File: config.mk
export PLATFORM = asap7
export DESIGN_NAME = tile_pixel_fetch
export DESIGN_NICKNAME = d
export VERILOG_FILES = /design/src/rtl/tile_pixel_fetch.sv
export SDC_FILE = /design/constraint.sdc
export NUM_CORES = 1
export LEC_CHECK = 0
export BUFFER_PORTS_ARGS = -buffer_cell BUFx4_ASAP7_75t_R
export CAP_MARGIN = 20
export CORE_MARGIN = 1.5
export CORE_UTILIZATION = 59
export CORNER = TC
export CTS_CLUSTER_SIZE = 8
export DETAILED_ROUTE_END_ITERATION = 10
export PLACE_DENSITY = 0.82
export RECOVER_POWER = 25
export SKIP_CTS_REPAIR_TIMING = 1
export SYNTH_ARGS = -nofsm -noshare
export SYNTH_HDL_FRONTEND = slang
export SYNTH_SLANG_ARGS = --single-unit
File: constraint.sdc
# times in ps, capacitances in fF
create_clock -name clk -period 400 [get_ports clk]
set_input_delay 20 -clock clk [delete_from_list [all_inputs] [get_ports clk]]
set_output_delay 20 -clock clk [all_outputs]
set_load 1 [all_outputs]
File: src/rtl/tile_pixel_fetch.sv
// Tile-map pixel source: five-stage pipeline turning display coordinates into RGB332 colours
// through an external tile-map RAM, an external font ROM and a small writable palette.
module tile_pixel_fetch #(
  parameter int unsigned H_ACTIVE      = 640,
  parameter int unsigned V_ACTIVE      = 480,
  parameter int unsigned TILES_PER_ROW = 80
) (
  input  logic        clk,
  input  logic        reset,
  input  logic        request,
  input  logic [9:0]  column,
  input  logic [9:0]  row,
  input  logic        bright,
  output logic [12:0] tile_addr,
  input  logic [7:0]  tile_data,
  output logic [8:0]  glyph_addr,
  input  logic [7:0]  glyph_data,
  input  logic        pal_we,
  input  logic [3:0]  pal_addr,
  input  logic [7:0]  pal_data,
  output logic [7:0]  color_out,
  output logic        color_valid
);

  localparam logic [9:0] LP_H_ACTIVE = 10'(H_ACTIVE);
  localparam logic [9:0] LP_V_ACTIVE = 10'(V_ACTIVE);

  logic        w_border;
  logic [5:0]  w_tile_row;
  logic [12:0] w_row_base;
  logic [12:0] w_tile_addr;
  logic        w_pix;
  logic [7:0]  w_color;

  logic [12:0] r_tile_addr;
  logic [8:0]  r_glyph_addr;
  logic [7:0]  r_color;
  logic        r_color_valid;
  logic [7:0]  r_pal [9];

  logic        r_v1, r_v2, r_v3, r_v4;
  logic [2:0]  r_col1, r_col2, r_col3, r_col4;
  logic [2:0]  r_row1, r_row2;
  logic        r_border1, r_border2, r_border3, r_border4;
  logic        r_bright1, r_bright2, r_bright3, r_bright4;
  logic [1:0]  r_pal3, r_pal4;

  assign w_border   = (column >= LP_H_ACTIVE) || (row >= LP_V_ACTIVE);
  assign w_tile_row = row[8:3];

  // The 80-tile stride reduces to two shifted adds; other strides fall back to a multiply.
  if (TILES_PER_ROW == 80) begin : g_shift
    assign w_row_base = {1'b0, w_tile_row, 6'b0} + {3'b0, w_tile_row, 4'b0};
  end else begin : g_mul
    assign w_row_base = 13'(32'(w_tile_row) * TILES_PER_ROW);
  end

  assign w_tile_addr = w_row_base + {6'b0, column[9:3]};
  assign w_pix       = glyph_data[3'd7 - r_col4];

  always_comb begin
    w_color = 8'h00;
    if (!r_bright4) begin
      w_color = 8'h00;
    end else if (r_border4) begin
      w_color = r_pal[8];
    end else if (w_pix) begin
      w_color = r_pal[{1'b0, r_pal4, 1'b0}];
    end else begin
      w_color = r_pal[{1'b0, r_pal4, 1'b1}];
    end
  end

  always_ff @(posedge clk) begin
    if (reset) begin
      r_tile_addr   <= '0;
      r_glyph_addr  <= '0;
      r_color       <= 8'h00;
      r_color_valid <= 1'b0;
      r_v1          <= 1'b0;
      r_v2          <= 1'b0;
      r_v3          <= 1'b0;
      r_v4          <= 1'b0;
      r_col1        <= '0;
      r_col2        <= '0;
      r_col3        <= '0;
      r_col4        <= '0;
      r_row1        <= '0;
      r_row2        <= '0;
      r_border1     <= 1'b0;
      r_border2     <= 1'b0;
      r_border3     <= 1'b0;
      r_border4     <= 1'b0;
      r_bright1     <= 1'b0;
      r_bright2     <= 1'b0;
      r_bright3     <= 1'b0;
      r_bright4     <= 1'b0;
      r_pal3        <= '0;
      r_pal4        <= '0;
      r_pal[0]      <= 8'hFF;
      r_pal[1]      <= 8'h00;
      r_pal[2]      <= 8'hE0;
      r_pal[3]      <= 8'h00;
      r_pal[4]      <= 8'h1C;
      r_pal[5]      <= 8'h00;
      r_pal[6]      <= 8'h03;
      r_pal[7]      <= 8'h00;
      r_pal[8]      <= 8'h00;
    end else begin
      // S1: register coordinates and issue the tile-map read
      r_v1 <= request;
      if (request) begin
        r_tile_addr <= w_border ? 13'd0 : w_tile_addr;
        r_col1      <= column[2:0];
        r_row1      <= row[2:0];
        r_border1   <= w_border;
        r_bright1   <= bright;
      end
      // S2: tile-map read in flight
      r_v2      <= r_v1;
      r_col2    <= r_col1;
      r_row2    <= r_row1;
      r_border2 <= r_border1;
      r_bright2 <= r_bright1;
      // S3: tile entry available, issue the font read
      r_v3      <= r_v2;
      if (r_v2) begin
        r_glyph_addr <= {tile_data[5:0], r_row2};
        r_pal3       <= tile_data[7:6];
      end
      r_col3    <= r_col2;
      r_border3 <= r_border2;
      r_bright3 <= r_bright2;
      // S4: font read in flight
      r_v4      <= r_v3;
      r_col4    <= r_col3;
      r_border4 <= r_border3;
      r_bright4 <= r_bright3;
      r_pal4    <= r_pal3;
      // S5: colour select against pre-edge palette contents
      r_color_valid <= r_v4;
      if (r_v4) begin
        r_color <= w_color;
      end
      if (pal_we && (pal_addr <= 4'd8)) begin
        r_pal[pal_addr] <= pal_data;
      end
    end
  end

  assign tile_addr   = r_tile_addr;
  assign glyph_addr  = r_glyph_addr;
  assign color_out   = r_color;
  assign color_valid = r_color_valid;

endmodule

After elaboration in Yosys (flattened, before gate mapping)
Memory sizes are Yosys's and may differ from the RTL's. A register that Yosys moved wholly into a read port is not among the register bits.
Index checks and enable logic that the tools add are counted.
{ "word_totals": {"ff_bits": 63, "in_bits": 53, "wordCells": 50, "memories": 1, "output_inout_bits": 31, "ram_bits": 72} }
{ "classes": {"magnitude_cmp": 4, "n_addsub": 3, "muxes": 16, "reduce_logical": 3} }
{ "mem_list": {"columns": ["name", "words", "word_bits", "read_ports", "rd_clocked_by_memory_dff", "write_ports", "line_no", "rtl"], "rows": [
  ["r_pal", 9, 8, 3, 2, 9, "39", "logic [7:0] r_pal [9];"]
]} }
{ "ops": {"columns": ["operator", "n"], "rows": [
  ["$mux W8", 4],
  ["$add A12 B10 Y13", 1],
  ["$add A13 B7 Y13", 1],
  ["$mux W13", 1],
  ["$mux W4", 3],
  ["$ge A10 B10 Y1 const B", 1],
  ["$ge A10 B9 Y1 const B", 1],
  ["$reduce_or A8 Y1", 1],
  ["$mux W1", 7],
  ["$le A4 B4 Y1 const B", 1],
  ["$lt A3 B4 Y1 const B", 1],
  ["$bmux W1 S3", 1],
  ["$sub A3 B3 Y3 const A", 1],
  ["$logic_and A1 B1 Y1", 1],
  ["$logic_or A1 B1 Y1", 1]
]} }

Depth between registers and ports, before layout
Gate-level depths: netlist of run 1.
{ "depth": {"word_depth": 7, "depth_mapped": 11, "mapped_depth_nobuf": 10} }

Worst setup path before layout of run 1
No wires, ideal clock.
{ "synth_path": {"path_type": "input to register", "start": "input port row[5]", "end": "register r_tile_addr[12], in the netlist tile_addr[12]", "required_time_ps": 394.6, "path_buffers": 0, "arrival_time_ps": 325.0, "slack_ps": 69.7, "stages": 9, "setup_ps": 5.4, "path_cell_list": "INVx1 -> FAx1 -> FAx1 -> INVx1 -> OA211x2 -> AO221x1 -> OR2x2 -> AO32x1 -> AND2x2"} }
{ "synth_via": {"elab_chain_cells": 3, "word_cells_on_any_way": 5, "classes_between": "2 x add/sub; 1 x order compare; 1 x mux; 1 x reduce/logical"} }
{ "synth_rtl": {"columns": ["item", "line_no", "rtl"], "rows": [
  ["start: declaration", "12", "input logic [9:0] row,"],
  ["$add A12 B10 Y13 / $ge A10 B9 Y1 (equally long branches)", "53, 48", null],
  ["$add A13 B7 Y13 / $logic_or A1 B1 Y1 (equally long branches)", "58, 48", null],
  ["$mux W13 (*)", "113", "r_tile_addr <= w_border ? 13'd0 : w_tile_addr;"],
  ["end signal: assignment", "113", null],
  ["end: declaration", "35", "logic [12:0] r_tile_addr;"]
]} }
Mark *: on every way between the ends. The rest lies on a longest branch, timed or not.
A chain may end at the register's enable or synchronous reset.

==> results.toml, run 1 <==
[floorplanning]
dieArea_sq_um = 244
die_h_um = 15.6
ioPinCount = 84
start_util_pct = 60.1
rows = 46
dieWidth_um = 15.6
core_area_sq_um = 156

[finish]
layout.nets = 885
fill_cells = 729
fin_cells = 935
area_growth_pct = 18.6
final_layout_size_suffix_gt1_share_pct = 42.7
diodes = 0
fin_util_pct = 71.3
fin_area_sq_um = 111

[route]
wl_m3_um = 949
vias_per_cell = 7.14
drt_wl_total_mm = 1.87
drt_iter0_drc = 163
via_count = 6678
first_pass_iters = 4
post-route-drc-count = 0
m4_length_um = 187
wl_m2_um = 681
antenna_left = 0
wl_per_cell_um = 2.00

[critical_path]
setup.worst_path.start = "reset"
worstSetupEndpoint = "color_out[2]"
r2r_cells = 6
rr_endpoint = "color_out[3]"
crit_top_cell = "BUFx2"
crit_arrival_ps = 411
crit_slowest_cell = "BUFx2"
worstSetupPathType = "in2reg"
cp_slowest_stage_delay_ps = 177
crit_required_ps = 469
r2r_setup_slack_ps = 92
cp_max_fo = 82
crit_path_start_kind = "input port"
cp_cell_sequence = "BUFx2 > BUFx4 > BUFx2 > AOI21x1 > OA211x2"
worst_setup_path_end_kind = "flip-flop"

[hold_path]
hold_class = "in2reg"

[grt]
grt_max_degree = 83
grt_pass1_wl_mm = 2.84
grt_pass1_vias = 5709
grt.total_usage_pct = 8.84
overflow = 0

[placement]
dp.final_hpwl_mm = 1.26
placed_area_sq_um = 100
portBuffers = 83
placed_cells = 835
gp_congestion = 0.555

[clock_tree]
clk_pin_slew_ps = 14
clockRootBuffer = "BUFx4"
clk_path_buf_depth = 2
tritoncts = "done"
cts_made_buffers = 17
clock-sinks = 137
clk_latency_ps = 82
cts_max_level = 4

[power_and_ir_drop]
leakage_nw = 109
power.density_mw_per_mm2 = 9110
peakVddDrop_mv = 3.21

[logic_synthesis]
synth_top_area_share_pct = 42.5
seq_area_frac_synth_pct = 42.5
yosys_warnings = 1
netlist_instances = 715
synth_cell_types = 35
synth_top_cell_by_area = "DFFHQNx1"
synth_area_leaders = "DFFHQNx1 (43%), OA21x2 (7.9%), OA211x2 (7.8%)"
syn-cell-area_sq_um = 93.9
synth_nets = 770
ys_seq_elements = 137
synth.avg_cell_area_sq_um = 0.131

[status]
violations = "slew limit"
status = "finished with violations"

[timing]
hold_violations = 0
max_freq_ghz = 2.92
setup_viol = 0
finClkSkew_ps = 4.63
rsz0062_at_grt = "no"
fin_crit_ps = 342
slew_violations = 83
period_share_pct = 85.5
worst_pin_slew_ps = 420
fin_tns_setup_ps = 0
worst_hold_slack_ps = 5.65
relSlewSlack_pct = -31.2

[job]
max-cap-violations = 0
[cells by family (layout without fill, tap and decap cells)]
family / after synthesis / in the layout / synth area share, %
simple gates: 167 / 167 / 16.3
fa+ha+maj: 5 / 5 / 0.854
compound gates: 237 / 237 / 28.1
xor+xnor: 12 / 12 / 2.05
flops: 137 / 137 / 42.5
buf+inv: 157 / 285 / 10.2
[worst min-delay path by stage]
stage	start	endpoint	slack, ps	depth (start not counted)
floorplan	column[3]	tile_addr[0]	27	2
global placement	r_border2	r_border3	49	1
detailed placement	r_col3[0]	r_col4[0]	49	1
CTS	column[4]	tile_addr[1]	-35	3
global route	column[7]	tile_addr[4]	2	4
finish	column[7]	tile_addr[4]	6	4
[final cells by class]
cell class	instances	area [sq um]	area share, %
Clock buffer	32	6.15	5.52
Multi-Input combinational cell	421	44.4	39.9
Tap cell	92	2.68	2.41
Inverter	97	4.27	3.84
Timing Repair Buffer	156	13.9	12.5
Sequential cell	137	40.0	35.9
[registers in the layout, indices dropped and copies added (netlist names), 2 cells and up, named ones only]
| register | cells |
|---|---|
| r_row1 | 3 |
| color_out | 8 |
| r_pal | 72 |
| r_pal3 | 2 |
| r_col2 | 3 |
| r_col3 | 3 |
| r_row2 | 3 |
| r_col4 | 3 |
| r_col1 | 3 |
| tile_addr | 13 |
| glyph_addr | 9 |
[metal layers]
| metal | GRT usage, % | part of all wire, % | vias to the layer above |
|---|---|---|---|
| M1 | - | - | 2651 |
| M2 | 20.6 | 36 | 3590 |
| M3 | 17.1 | 51 | 372 |
| M4 | 2.79 | 10 | 65 |
| M5 | 2.71 | 2.8 | 0 |
| M6 | 0 | 0 | 0 |
| M7 | 0 | 0 | - |
[metrics by stage]
stage | setup WS [ps] | total power [W]
5_1_grt | 61.0 | 0.00103
4_1_cts | 82.0 | 0.00101
6_report | 58.0 | 0.00101
3_3_place_gp | 21.4 | 0.000547
3_5_place_dp | 2.81 | 0.000549
2_1_floorplan | 69.7 | 0.000525
[where the power goes]
group	switching, W	leakage, nW	internal (W)	total, W
Sequential	0.00000935	30.2	0.000424	0.000433
Combinational	0.0000530	70.1	0.0000631	0.000116
Clock	0.000154	9.06	0.000312	0.000465
Total	0.000216	109	0.000799	0.00101
[cells in the final DEF, fill, tap and decap left out, types with 2 or more instances in the layout]
cell type  instances
XOR2x2             7
AND3x1             9
BUFx2             73
OAI21x1           38
BUFx24             2
AO21x1            24
AND4x1             2
MAJx2              3
NAND3x1            5
AO221x1            3
AOI21x1            2
FAx1               2
AO32x1            17
BUFx10            22
OR3x1             26
NOR2x1            39
AND2x2            14
AO22x1             4
BUFx3              2
BUFx4f             4
OR4x1              9
OR2x2              3
BUFx4             84
DFFHQNx1         136
INVx1             95
OAI22x1            9
INVx2              2
NAND2x1           57
XNOR2x2            5
OA21x2            73
AOI22x1            4
OA211x2           63
[synth_stat cells]
master,number
DFFHQNx1,137
XNOR2x2,5
BUFx6f,6
OA211x2,63
BUFx2,39
BUFx5,1
BUFx4f,1
BUFx3,11
OR5x1,1
AOI21x1,2
AND3x1,9
OAI22x1,9
OR3x1,26
NOR2x2,1
NAND3x1,5
OR4x1,9
OAI21x1,38
AO22x1,4
NOR2x1,39
AND2x2,14
AO21x1,24
MAJx2,3
NAND2x1,57
AND4x1,2
INVx2,3
FAx1,2
OR2x2,3
AOI22x1,4
XOR2x2,7
NOR3x1,1
AO221x1,3
AO32x1,17
OA21x2,73
BUFx8,2
INVx1,94
[worst max-delay path, delay by kind of cell]
family | cells | cell delay (ps)
AO/OA/AOI/OAI | 2 | 149
buffers and inverters | 3 | 215
No activity file was read; power rests on OpenSTA's default activity.
==> run 2, diff against run 1 <==
ABC_AREA = 1   (was default)
==> run 2 against run 1 <==
Effect of this change: the run now ends clean; die area decreased by 1.1%; sequential share of layout area decreased by 0.31 points; clock power increased by 1%.
==> results.toml, run 2 <==
[critical_path]
crit_slowest_cell = "BUFx2"
cp_max_fo = 36
cp_cell_sequence = "BUFx2 > BUFx2 > BUFx2 > NOR2x1 > OA22x2 > BUFx2"
crit_arrival_ps = 381
path_delay_family = "buffers and inverters"
worst_setup_path_end_kind = "flip-flop"
worstSetupPathType = "in2reg"
crit_path_start_kind = "input port"
crit_required_ps = 474
crit_buf_inv = 4
crit_top_cell = "BUFx2"
cp_slowest_stage_delay_ps = 114

[grt]
overflow = 0
grt.total_usage_pct = 8.99
grt_pass1_wl_mm = 2.80
grt_max_degree = 38
grt_pass1_vias = 5788

[route]
wl_m2_um = 659
wl_m3_um = 938
wl_per_cell_um = 2.01
antenna_left = 0
first_pass_iters = 4
drt_iter0_drc = 94
drt_wl_total_mm = 1.86
via_count = 6292
m4_length_um = 205
vias_per_cell = 6.78
post-route-drc-count = 0

[power_and_ir_drop]
clockPowerShare_pct = 46.0
p_int_w = 0.000785
power_frac_seq_pct = 41.9
leakage_nw = 105
p_comb_share_pct = 12.0
power.density_mw_per_mm2 = 9080
p_sw_share_pct = 23.1
p_sw_w = 0.000235
peakVddDrop_mv = 4.67

[finish]
fin_util_pct = 74.1
area_growth_pct = 21.2
final_layout_size_suffix_gt1_share_pct = 38.1
top_register = "r_pal"
diodes = 0
largest_reg_flops = 72
layout_commonest_cell = "DFFHQNx1"
layout.nets = 880
layout_common_cells = "DFFHQNx1 (137), INVx1 (121), BUFx4 (83)"

[logic_synthesis]
synth_top_cell_by_area = "DFFHQNx1"
syn-cell-area_sq_um = 92.7
yosys_warnings = 1
synth_async_sr_flop_share_pct = 0
synth_area_leaders = "DFFHQNx1 (43%), AO22x2 (7.6%), INVx1 (5.7%)"
synth_nets = 733
synth.avg_cell_area_sq_um = 0.137
synth_cell_types = 37
ys.flop_type = "DFFHQNx1"
synth_top_area_share_pct = 43.1
synth_top_cells_by_count = "DFFHQNx1 (137), INVx1 (121), AO21x1 (53)"
netlist_instances = 678
synth.most_common_cell = "DFFHQNx1"
seq_area_frac_synth_pct = 43.1
ys_seq_elements = 137

[timing]
setup_viol = 0
period_share_pct = 76.6
fin_tns_setup_ps = 0
slew_violations = 0
rsz0062_at_grt = "no"
relSlewSlack_pct = 30.0
finClkSkew_ps = 5.16
worst_hold_slack_ps = 4.48
worst_pin_slew_ps = 224
hold_violations = 0
max_freq_ghz = 3.26
fin_crit_ps = 306

[floorplanning]
rows = 45
start_util_pct = 61.1
dieArea_sq_um = 241
core_area_sq_um = 152
dieWidth_um = 15.5
die_h_um = 15.5
ioPinCount = 84

[clock_tree]
tritoncts = "done"
clock-sinks = 137
clk_pin_slew_ps = 15
cts_max_level = 4
cts_made_buffers = 17
clockRootBuffer = "BUFx4"
clk_latency_ps = 85
clk_path_buf_depth = 2

[placement]
gp_congestion = 0.562
dp.final_hpwl_mm = 1.31
portBuffers = 83

[job]
max-cap-violations = 0

[status]
status = "completed"

[hold_path]
hold_class = "in2reg"
==> run 2: kinds of logic (layout without fill, tap and decap cells) <==
group | after synthesis | after routing | synth area share, %
compound gates | 232 | 232 | 30.1
xor+xnor | 8 | 8 | 1.42
fa+ha+maj | 2 | 2 | 0.441
buf+inv | 157 | 317 | 9.52
flops | 137 | 137 | 43.1
simple gates | 142 | 142 | 15.4
==> run 2: tightest hold or removal path, stage by stage <==
cell	delay, ps
BUFx4	23
XOR2x1	13
INVx1	12
AOI21x1	11
NAND2x1	13
AOI21x1	9
==> run 2: per-stage QoR <==
stage               instance area [sq um]  worst slack (ps)  total power (W)  std cells
floorplan                            92.7               114         0.000521        678
global placement                      101              74.3         0.000547        822
detailed placement                    101              65.1         0.000549        822
CTS                                   107              99.8          0.00101        854
global route                          112              84.6          0.00104        928
finish                                112              93.7          0.00102        928
==> run 2: worst paths after layout <==
kind                                 from            end  slack (ps)  depth (start not counted)
worst max-delay path                reset      r_row1[2]          94                          6
worst min-delay path               row[7]  tile_addr[10]           4                          6
worst max register to register  flip-flop   color_out[4]          97                          8
worst min register to register  r_border2      r_border3          45                          1
==> run 2: routing by layer <==
metal	part of all wire, %	up-vias	GRT usage [%]
M1	-	2526	-
M2	35	3358	18.5
M3	50	352	18.4
M4	11	56	4.36
M5	3.1	0	2.57
M6	0	0	0
M7	0	-	0
==> run 2: cell type report <==
| cell class | instances | area, sq um |
|---|---|---|
| repair buffers | 160 | 14.1 |
| clock inverters | 5 | 0.408 |
| well taps | 90 | 2.62 |
| fillers | 692 | 39.2 |
| inverters | 125 | 5.60 |
| multi-input cells | 384 | 43.9 |
| flip-flops and latches | 137 | 39.9 |
| clock buffers | 27 | 5.76 |
==> run 2: power by group through the flow <==
stage,registers [W],clock network (W),logic [W]
global placement,0.000440,0,0.000107
finish,0.000428,0.000470,0.000123
CTS,0.000428,0.000471,0.000109
detailed placement,0.000440,0,0.000109
global route,0.000428,0.000484,0.000128
floorplan,0.000439,0,0.0000821
==> run 3, diff against run 2 <==
ABC_AREA = 0   (was 1)
clock period = 320 ps   (was 400 ps; I/O delays follow)
==> run 3 against run 2 <==
Effect of this change: hold slack better by 0.74 ps; critical path depth is 7 higher; first-iteration DRC count grew 72%; setup slack worse by 77 ps; die area is 1.1% higher; flip-flop and latch count stayed put; combinational power grew 20%; largest power group is now sequential cells.
==> results.toml, run 3 (same netlist as run 1, synthesis figures left out) <==
[status]
status = "completed"

[critical_path]
worstSetupPathType = "in2reg"
crit_required_ps = 392
crit_arrival_ps = 376
crit_path_start_kind = "input port"
worst_setup_path_end_kind = "flip-flop"
cp_max_fo = 3

[route]
first_pass_iters = 4
post-route-drc-count = 0
drt_wl_total_mm = 1.79
vias_per_cell = 7.07
wl_per_cell_um = 1.89
via_count = 6692
drt_iter0_drc = 162
antenna_left = 0

[clock_tree]
clk_latency_ps = 83
clock-sinks = 137
tritoncts = "done"
cts_max_level = 4
clockRootBuffer = "BUFx4"
clk_pin_slew_ps = 15
clk_path_buf_depth = 2
cts_made_buffers = 17

[grt]
grt_pass1_wl_mm = 2.77
grt.total_usage_pct = 8.62
busiest_layer = "M2"
m4_usage_pct = 2.37
overflow = 0
grt_max_degree = 83
grt_pass1_vias = 5981
grtUsagem3_pct = 18.0
m2_usage_pct = 18.3

[power_and_ir_drop]
peakVddDrop_mv = 4.05
power.density_mw_per_mm2 = 10400
leakage_nw = 110

[hold_path]
hold_class = "in2reg"

[finish]
fill_cells = 747
fin_util_pct = 71.2
diodes = 0
top_register = "r_pal"
final_layout_size_suffix_gt1_share_pct = 43.6
layout_common_cells = "DFFHQNx1 (136), INVx1 (94), BUFx4 (84)"
largest_reg_flops = 72
layout_commonest_cell = "DFFHQNx1"
fin_area_sq_um = 111
layout.nets = 897
fin_cells = 947
area_growth_pct = 18.5

[placement]
placed_cells = 847
gp_congestion = 0.546
placed_area_sq_um = 102
portBuffers = 83
dp.final_hpwl_mm = 1.26

[timing]
worst_pin_slew_ps = 197
max_freq_ghz = 3.29
relSlewSlack_pct = 38.5
finClkSkew_ps = 4.98
rsz0062_at_grt = "no"
hold_violations = 0
fin_crit_ps = 304
worst_hold_slack_ps = 5.21
period_share_pct = 94.9
slew_violations = 0
setup_viol = 0

[floorplanning]
core_area_sq_um = 156
start_util_pct = 60.1
die_h_um = 15.6
ioPinCount = 84
dieWidth_um = 15.6
dieArea_sq_um = 244
rows = 46

[job]
max-cap-violations = 0
==> run 3: path summary, 6_finish.rpt <==
kind | endpoint | from | slack, ps | cells after the start
hold / removal | r_v1 | request | 5 | 4
setup / recovery | tile_addr[11] | row[5] | 16 | 13
setup reg to reg | color_out[2] | r_col4[0] | 25 | 6
hold reg to reg | r_col4[0] | r_col3[0] | 45 | 1
==> run 3: layer usage <==
layer / up-vias / wire, um
M7: - / 0
M6: 0 / 0
M5: 0 / 67
M4: 83 / 157
M3: 378 / 939
M2: 3556 / 626
M1: 2675 / -
==> run 3: final cells by class <==
class | instances | area [sq um] | area share (%)
multi-input combinational | 421 | 44.4 | 39.9
sequential | 137 | 40.0 | 35.9
inverter | 97 | 4.29 | 3.85
clock inverter | 6 | 0.437 | 0.393
clock buffer | 26 | 4.42 | 3.97
timing repair buffer | 168 | 15.1 | 13.6
tap | 92 | 2.68 | 2.41
==> run 3: critical path, cell delays in order <==
cell and delay (ps):
BUFx2 15, BUFx4 26, INVx2 12, FAx1 76, FAx1 46, INVx1 25, OA211x2 38, AO221x1 39
BUFx3 23, NOR2x1 8, AO22x1 24, OAI21x1 9, BUFx2 18
==> run 3: where the power goes <==
group          internal [W]  total, W  switching [W]  leakage, nW
clock network      0.000280  0.000472       0.000193         6.79
logic             0.0000806  0.000147      0.0000664         72.6
registers          0.000530  0.000541      0.0000114         30.2
total              0.000890   0.00116       0.000270          110
==> run 3: per-stage QoR <==
| step | TNS (ps) | power, W | setup WS (ps) |
|---|---|---|---|
| floorplan | 0 | 0.000657 | 4.34 |
| detailed placement | -122 | 0.000689 | -45.2 |
| global route | 0 | 0.00119 | 11.0 |
| CTS | 0 | 0.00115 | 29.3 |
| finish | 0 | 0.00116 | 16.3 |
| global placement | -90.9 | 0.000686 | -34.9 |
